--- config.mk ---
export PLATFORM = asap7
export DESIGN_NAME = family_selector_flat
export DESIGN_NICKNAME = d
export VERILOG_FILES = /design/src/rtl/family_selector_if.sv /design/src/rtl/family_selector.sv /design/src/flat_wrapper.sv
export SDC_FILE = /design/constraint.sdc
export NUM_CORES = 2
export LEC_CHECK = 0
export ABC_AREA = 1
export BUFFER_PORTS_ARGS = -buffer_cell BUFx2_ASAP7_75t_R
export CAP_MARGIN = 30
export CORE_MARGIN = 2.5
export CORE_UTILIZATION = 33
export CORNER = BC
export DETAILED_ROUTE_END_ITERATION = 6
export GPL_TIMING_DRIVEN = 1
export PLACE_DENSITY_LB_ADDON = 0.1
export SLEW_MARGIN = 20
export SYNTH_ARGS = -nofsm -noshare
export SYNTH_HDL_FRONTEND = slang
export SYNTH_SLANG_ARGS = --single-unit
--- constraint.sdc ---
# times in ps, capacitances in fF
create_clock -name clk -period 480 [get_ports clk]
set_clock_uncertainty 10 [all_clocks]
set_input_delay 0 -clock clk [delete_from_list [all_inputs] [get_ports clk]]
set_output_delay 0 -clock clk [all_outputs]
set_load 0.5 [all_outputs]
--- src/rtl/family_selector_if.sv ---
// Bundle between the family bus producer and the selector. The producer drives
// start and family; the selector returns the winning genome, its index and its cost.
interface family_selector_if #(
  parameter int N_MEMBERS = 5,
  parameter int GENES     = 30,
  parameter int GENE_W    = 5,
  parameter int COST_W    = 10
);
  logic                                  start;
  logic [N_MEMBERS*GENES*GENE_W-1:0]     family;
  logic [GENES*GENE_W-1:0]               parent_out;
  logic [$clog2(N_MEMBERS)-1:0]          best_index;
  logic [COST_W-1:0]                     best_cost;
  logic                                  done;

  modport master (
    output start, family,
    input  parent_out, best_index, best_cost, done
  );

  modport slave (
    input  start, family,
    output parent_out, best_index, best_cost, done
  );
endinterface

--- src/rtl/family_selector.sv ---
// Serially scores each captured genome by the summed absolute step between adjacent
// genes and reports the lowest-cost member. Ties keep the lower index.
module family_selector #(
  parameter int N_MEMBERS = 5,
  parameter int GENES     = 30,
  parameter int GENE_W    = 5,
  parameter int COST_W    = 10
) (
  input  logic            clk,
  input  logic            rst_n,
  family_selector_if.slave bus
);
  localparam int G_W    = GENES * GENE_W;
  localparam int F_W    = N_MEMBERS * G_W;
  localparam int MIDX_W = $clog2(N_MEMBERS);
  localparam int GIDX_W = $clog2(GENES);
  localparam logic [GIDX_W-1:0] LAST_PAIR   = GIDX_W'(GENES - 2);
  localparam logic [MIDX_W-1:0] LAST_MEMBER = MIDX_W'(N_MEMBERS - 1);

  typedef enum logic [1:0] {IDLE, EVAL, CMP, DONE} state_t;

  state_t              state_reg, state_next;
  logic [F_W-1:0]      fam_reg;
  logic [MIDX_W-1:0]   member_reg;
  logic [GIDX_W-1:0]   gene_reg;
  logic [COST_W-1:0]   acc_reg;
  logic [G_W-1:0]      parent_reg;
  logic [MIDX_W-1:0]   best_index_reg;
  logic [COST_W-1:0]   best_cost_reg;
  logic                done_reg;

  logic [G_W-1:0]      members [N_MEMBERS];
  logic [GENE_W-1:0]   genes   [GENES];
  logic [G_W-1:0]      cur;
  logic [GIDX_W-1:0]   gene_hi_idx;
  logic [GENE_W:0]     diff;
  logic [GENE_W-1:0]   abs_diff;
  logic                accept;
  logic                take;

  genvar gi;
  generate
    for (gi = 0; gi < N_MEMBERS; gi++) begin : g_members
      assign members[gi] = fam_reg[gi*G_W +: G_W];
    end
    for (gi = 0; gi < GENES; gi++) begin : g_genes
      assign genes[gi] = cur[gi*GENE_W +: GENE_W];
    end
  endgenerate

  assign cur         = members[member_reg];
  assign gene_hi_idx = gene_reg + 1'b1;
  assign diff        = {1'b0, genes[gene_hi_idx]} - {1'b0, genes[gene_reg]};
  assign abs_diff    = diff[GENE_W] ? GENE_W'(-diff) : diff[GENE_W-1:0];

  // The cycle carrying the done pulse is treated as part of completion, so a held
  // start re-triggers only after it.
  assign accept = (state_reg == IDLE) && bus.start && !done_reg;
  assign take   = (member_reg == '0) || (acc_reg < best_cost_reg);

  always_ff @(posedge clk) begin
    if (!rst_n) state_reg <= IDLE;
    else        state_reg <= state_next;
  end

  always_comb begin
    state_next = state_reg;
    case (state_reg)
      IDLE: if (accept) state_next = EVAL;
      EVAL: if (gene_reg == LAST_PAIR) state_next = CMP;
      CMP:  state_next = (member_reg == LAST_MEMBER) ? DONE : EVAL;
      DONE: state_next = IDLE;
      default: state_next = IDLE;
    endcase
  end

  always_ff @(posedge clk) begin
    if (!rst_n) begin
      fam_reg        <= '0;
      member_reg     <= '0;
      gene_reg       <= '0;
      acc_reg        <= '0;
      parent_reg     <= '0;
      best_index_reg <= '0;
      best_cost_reg  <= '0;
      done_reg       <= 1'b0;
    end else begin
      done_reg <= (state_reg == DONE);
      case (state_reg)
        IDLE: begin
          if (accept) begin
            fam_reg    <= bus.family;
            member_reg <= '0;
            gene_reg   <= '0;
            acc_reg    <= '0;
          end
        end
        EVAL: begin
          acc_reg  <= acc_reg + COST_W'(abs_diff);
          gene_reg <= gene_reg + 1'b1;
        end
        CMP: begin
          if (take) begin
            best_cost_reg  <= acc_reg;
            best_index_reg <= member_reg;
            parent_reg     <= cur;
          end
          if (member_reg != LAST_MEMBER) begin
            member_reg <= member_reg + 1'b1;
            gene_reg   <= '0;
            acc_reg    <= '0;
          end
        end
        default: ;
      endcase
    end
  end

  assign bus.parent_out = parent_reg;
  assign bus.best_index = best_index_reg;
  assign bus.best_cost  = best_cost_reg;
  assign bus.done       = done_reg;
endmodule

--- src/flat_wrapper.sv ---
// flat-port wrapper written by rule: the top's interface ports become plain ports
module family_selector_flat 
#(
  parameter int N_MEMBERS = 5,
  parameter int GENES     = 30,
  parameter int GENE_W    = 5,
  parameter int COST_W    = 10
)
  (clk, rst_n, bus_start, bus_family, bus_parent_out, bus_best_index, bus_best_cost, bus_done);
  family_selector_if #(.N_MEMBERS(N_MEMBERS), .GENES(GENES), .GENE_W(GENE_W), .COST_W(COST_W)) bus_i ();
  input  logic clk;
  input  logic rst_n;
  input wire logic [$bits(bus_i.start)-1:0] bus_start;
  input wire logic [$bits(bus_i.family)-1:0] bus_family;
  output wire logic [$bits(bus_i.parent_out)-1:0] bus_parent_out;
  output wire logic [$bits(bus_i.best_index)-1:0] bus_best_index;
  output wire logic [$bits(bus_i.best_cost)-1:0] bus_best_cost;
  output wire logic [$bits(bus_i.done)-1:0] bus_done;
  assign bus_i.start = bus_start;
  assign bus_i.family = bus_family;
  assign bus_parent_out = bus_i.parent_out;
  assign bus_best_index = bus_i.best_index;
  assign bus_best_cost = bus_i.best_cost;
  assign bus_done = bus_i.done;
  family_selector #(.N_MEMBERS(N_MEMBERS), .GENES(GENES), .GENE_W(GENE_W), .COST_W(COST_W)) u_core (.clk(clk), .rst_n(rst_n), .bus(bus_i));
endmodule
After elaboration in Yosys (flattened, before gate mapping):

Index checks and enable logic that the tools add are counted.

* bits in registers: 934
* logic and storage cells: 66

* magnitude comparators: 4
* reductions and logical operators: 13
* add/sub/neg operators: 5
* bitwise gates (word level): 3
* mux-type cells: 23
* equality and inequality tests: 9

Operator list (number)
* binary-select mux 150 bit (select 3 bit): 1
* 2-to-1 mux 150 bit: 2
* binary-select mux 5 bit (select 5 bit): 2
* 2-to-1 mux 5 bit: 7
* case mux 10 bit (3 select lines): 1
* 2-to-1 mux 10 bit: 2
* case mux 5 bit (3 select lines): 1
* greater-or-equal comparator 6 bit, second input constant: 2
* inverter 5 -> 6 bit: 2
* adder 10 x 5 -> 10 bit: 1
* < comparator 10 bit: 1
* case mux 2 bit (4 select lines): 1
* 2-to-1 mux 2 bit: 3
* 2-to-1 mux 3 bit: 2
* != test 2 x 1 -> 1 bit, second input constant: 3
* case mux 3 bit (2 select lines): 1
* AND reduction 2 bit: 3
* AND reduction 3 bit: 2
* subtractor 5 x 5 -> 6 bit: 1
* adder 5 x 1 -> 5 bit, second input constant: 1
* equality test 5 bit, second input constant: 1
* negation 5 bit: 1
* equality test 2 bit, second input constant: 2
* greater-or-equal comparator 4 bit, second input constant: 1
* other kinds (12): 13

Logic depth before layout (Yosys ltp):

* depth after elaboration: 12
* depth in mapped cells: 30
* gate-level depth less buffers: 27

Least setup slack after synthesis:

No wires, ideal clock.

* kind: register to register
* start: register u_core.member_reg[1]
* end: register u_core.acc_reg[8]
* arrival: 509.4 ps
* slack: -47.7 ps
* cell stages (with the launch flop): 27
* setup time: 8.4 ps
* cells stage by stage: DFFHQNx1 -> BUFx4f -> BUFx3 -> BUFx2 -> BUFx2 -> AOI211x1 -> OAI21x1 -> NAND2x1 -> NAND2x1 -> OAI21x1 -> NAND3x1 -> NOR2x1 -> NOR2x1 -> FAx1 -> INVx1 -> OAI21x1 -> AOI21x1 -> NAND2x1 -> AOI21x1 -> OAI21x1 -> NAND2x1 -> INVx1 -> NAND2x1 -> OAI21x1 -> NAND2x1 -> OA21x2 -> NOR2x2

* cells in the longest elaborated chain, start to end: 12
* elaborated cells between the ends (all ways): 18

Ends and longest elaborated chain
* start, declared: RTL line family_selector.sv:24 `logic [MIDX_W-1:0] member_reg;`
* start signal, assigned: RTL line family_selector.sv:109 `member_reg <= member_reg + 1'b1;`
* inverter 3 -> 4 bit (not written as such): RTL line family_selector.sv:51 `assign cur = members[member_reg];`
* binary-select mux 150 bit (select 3 bit): RTL line family_selector.sv:51
* 2-to-1 mux 150 bit (not written as such) (2 in series): RTL line family_selector.sv:51
* binary-select mux 5 bit (select 5 bit): RTL line family_selector.sv:53 `assign diff = {1'b0, genes[gene_hi_idx]} - {1'b0, genes[gene_reg]};`
* 2-to-1 mux 5 bit (not written as such) (2 in series): RTL line family_selector.sv:53
* subtractor 5 x 5 -> 6 bit: RTL line family_selector.sv:53
* negation 5 bit: RTL line family_selector.sv:54 `assign abs_diff = diff[GENE_W] ? GENE_W'(-diff) : diff[GENE_W-1:0];`
* 2-to-1 mux 5 bit: RTL line family_selector.sv:54
* adder 10 x 5 -> 10 bit: RTL line family_selector.sv:99 `acc_reg <= acc_reg + COST_W'(abs_diff);`
* case mux 10 bit (3 select lines): RTL line family_selector.sv:89 `case (state_reg)`
* end signal, assigned: RTL line family_selector.sv:99
* end, declared: RTL line family_selector.sv:26 `logic [COST_W-1:0] acc_reg;`

Several ways; a longest one is shown, not always the timed one. The select of a mux whose other input is x is not followed.
A chain may end at the register's enable or synchronous reset.

Worst setup path in the final report:

* start: register u_core.member_reg[1]
* end: register u_core.acc_reg[5]

The elaborated chain is that of the path after synthesis.

==> qor.csv <==
stage,metric,value,unit
setup_path,crit path kind,reg -> reg,
sta,Final setup viols,9,
route,TritonRoute pass-1 iters,4,
setup_path,Worst setup EP type,flip-flop,
pwr,Lkg Pwr,753,nW
yosys,synth warn,1,
pwr,PwrDens,8730,mW/mm^2
clock_tree,H-tree Lvls,2,
grt,grt ovf,0,
clock_tree,clock buffer depth,3,
route,WL final,33.4,mm
sta,fmax,1.88,GHz
sta,final period utilization,1.11,
route,WL per Instance,3.16,um
setup_path,r2r startpoint,u_core.member_reg[1]$_SDFFE_PN0P_,
floorplan,I/O Pins,917,
place,GP Congestion,0.617,
yosys,Seq cells post-synth,934,
route,number of remaining DRC errors,0,
sta,setup TNS,-366,ps
route,Final ANT Viol Nets,0,
place,port bufs,916,
cells_and_area,register area,272,um^2
yosys,Yosys top cell by area,DFFHQNx1,
worst_hold_path,min-delay src,bus_family[673],
sta,Period minus WS final,532,ps
setup_path,WP depth,31,
setup_path,Crit-path slowest cell,DFFHQNx3,
setup_path,Worst Setup SP,u_core.member_reg[1]$_SDFFE_PN0P_,
cells_and_area,max FFs per register,750,
route,Vias/cell,7.18,
clock_tree,CTS Root Cell,BUFx16f,
grt,pin count of the biggest net entering global routing,130,
yosys,Post-Synthesis Cells,5665,
floorplan,starting density of the core,0.333,
floorplan,Cell Rows,171,
yosys,Post-Syn Nets,6421,
yosys,synthesized area,716,um^2
yosys,post-synth top area share,0.380,
outcome,status,"complete, but fails checks",
sta,Slew HR,0.00171,
grt,GR Util All Layers,0.135,
clock_tree,clock insertion delay at the later pin of the skew report,86,ps
setup_path,r2r worst-path depth,31,
sta,final worst-path setup slack,-51.7,ps
yosys,"Distinct cells, synth",39,
cells_and_area,ratio of cells with drive above 1 in the final layout,0.640,
sta,Fin. Hold Viols,531,
sta,Fin Hold WS,-41.0,ps
floorplan,width of the chip,51.6,um
pwr,VDD IR max,4.01,mV
floorplan,Core Area,0.00215,mm^2
sta,Slew @ Worst Pin,319,ps
cells_and_area,"most common cell after layout, fill and taps aside",BUFx2,
yosys,Async SR Flop Fraction,0,
setup_path,critical path startpoint category,flip-flop,
outcome,violated checks,"hold timing, setup timing",
setup_path,CP Max Fanout,6,
route,via count,75800,
yosys,top_reg_cell synth,DFFHQNx1,
setup_path,Buf/Inv on CP,9,
grt,number of global-route vias before repair,57100,
cells_and_area,area added between synthesis and finish,54.2,%
cells_and_area,nets,10900,
setup_path,Most Frequent Cell on Critical Path,NAND2x1,
grt,first-pass GRT wire length,41.8,mm
floorplan,Die ar.,0.00266,mm^2
clock_tree,Clock Pin Slew Worst Setup and Hold Paths,16,ps
setup_path,R2R Setup Slk,-52,ps
clock_tree,CTS tree,built,
cells_and_area,most frequent cells in the layout,"BUFx2, OA21x2, DFFHQNx1",
cells_and_area,area of the multi-input gates,382,um^2
sta,max-slew violations,0,
setup_path,data arrival time of the critical path,591,ps
setup_path,WP data required,539,ps
cells_and_area,fill count,11300,
clock_tree,cts bufs inserted,53,
yosys,Mapped Avg Cell Area,0.126,um^2
yosys,synth top area cells,"DFFHQNx1, OA21x2, NAND2x1, OAI21x1, OA211x2",
cells_and_area,post-layout util,0.514,
setup_path,"CP delay by family, top",simple AND/OR/NAND/NOR gates,
clock_tree,clk sinks,934,
sta,RSZ-0062 raised after global routing,yes,
setup_path,crit path to,u_core.acc_reg[5]$_SDFFE_PN0P_,
floorplan,die height,51.6,um
cells_and_area,antenna cell count,0,
worst_hold_path,min-delay worst type,in -> reg,
place,DP HPWL,24.5,mm
job,maxcap violations,0,
setup_path,reg-to-reg endpoint,u_core.acc_reg[5]$_SDFFE_PN0P_,
yosys,"Seq/Total Area, Yosys",0.380,
setup_path,Max stage delay on crit path,53,ps
route,1st-iter DRT viols,1195,
cells in the mapped netlist, types with 12 or more instances:
master and number:
BUFx6f 12, NOR2x1 355, AOI22x1 20, AND3x1 12
AO21x1 116, OAI21x1 489, NAND3x1 36, BUFx3 58
AOI211x1 77, BUFx2 402, NOR3x1 22, DFFHQNx1 934
AND2x2 38, AOI21x1 130, OA21x2 1000, NAND2x1 902
OA211x2 435, INVx1 563
layer usage:
metal	part of all wire	up-vias	routed length, um	GRT usage
M1	-	27800	-	-
M7	0.00030	-	10	0
M6	0.00012	4	4	0
M4	0.12	915	4070	0.0655
M2	0.40	41900	13200	0.322
M3	0.43	5259	14400	0.236
M5	0.051	10	1710	0.0397
tightest hold or removal path: stages:
cell and delay [ps]:
BUFx2 12, BUFx2 13, BUFx2 12, OA21x2 16
BUFx2 12
what timing repair did:
| action | CTS | global route |
|---|---|---|
| gates cloned | 6 | 5 |
| setup endpoints to repair | 9 | 9 |
| pin swaps | 83 | 83 |
| setup buffers | 60 | 78 |
| endpoints found under the hold margin | 762 | 754 |
| hold buffers | 1455 | 1763 |
| resized for setup | 88 | 47 |
through the flow:
step	setup WS [ps]	hold slack (ps)	total power, mW	area [um^2]	cells
4_1_cts	-50.1	-86.8	9.18	965	8718
3_5_place_dp	-64.9	7.18	5.94	818	7099
5_1_grt	-70.8	-50.4	9.84	1100	10600
2_1_floorplan	-38.3	-4.43	5.22	717	5665
6_report	-51.7	-41.0	9.65	1100	10600
3_3_place_gp	-66.4	7.28	5.94	817	7098
cell type report:
type	instances	area share
clock buffers	79	0.0245
multi-input cells	3676	0.346
inverters	569	0.0228
clock inverters	20	0.00318
well taps	428	0.0113
repair buffers	4860	0.346
flip-flops and latches	934	0.247
where the power goes:
part	internal, mW	leakage, nW	switching, mW
Sequential	3.35	151	0.198
Combinational	1.71	572	1.46
Clock	1.71	29.5	1.22
Total	6.77	753	2.87
how the worst min path moves through the flow:
stage          depth (start not counted)                               end
2_1_floorplan                          1  u_core.fam_reg[104]$_SDFFE_PN0P_
3_3_place_gp                           2  u_core.fam_reg[239]$_SDFFE_PN0P_
3_5_place_dp                           2  u_core.fam_reg[239]$_SDFFE_PN0P_
4_1_cts                                2  u_core.fam_reg[241]$_SDFFE_PN0P_
5_1_grt                                5    u_core.fam_reg[3]$_SDFFE_PN0P_
6_report                               5  u_core.fam_reg[673]$_SDFFE_PN0P_
cells by family (layout without fill, tap and decap cells):
| kind of cell | after synthesis | in the layout | synth area share |
|---|---|---|---|
| fa+ha+maj | 6 | 6 | 0.00140 |
| flops | 934 | 934 | 0.380 |
| buf+inv | 1055 | 5528 | 0.0878 |
| xor+xnor | 8 | 8 | 0.00179 |
| simple gates | 1382 | 1382 | 0.175 |
| compound gates | 2280 | 2280 | 0.353 |
(Power assumes the default switching activity.)
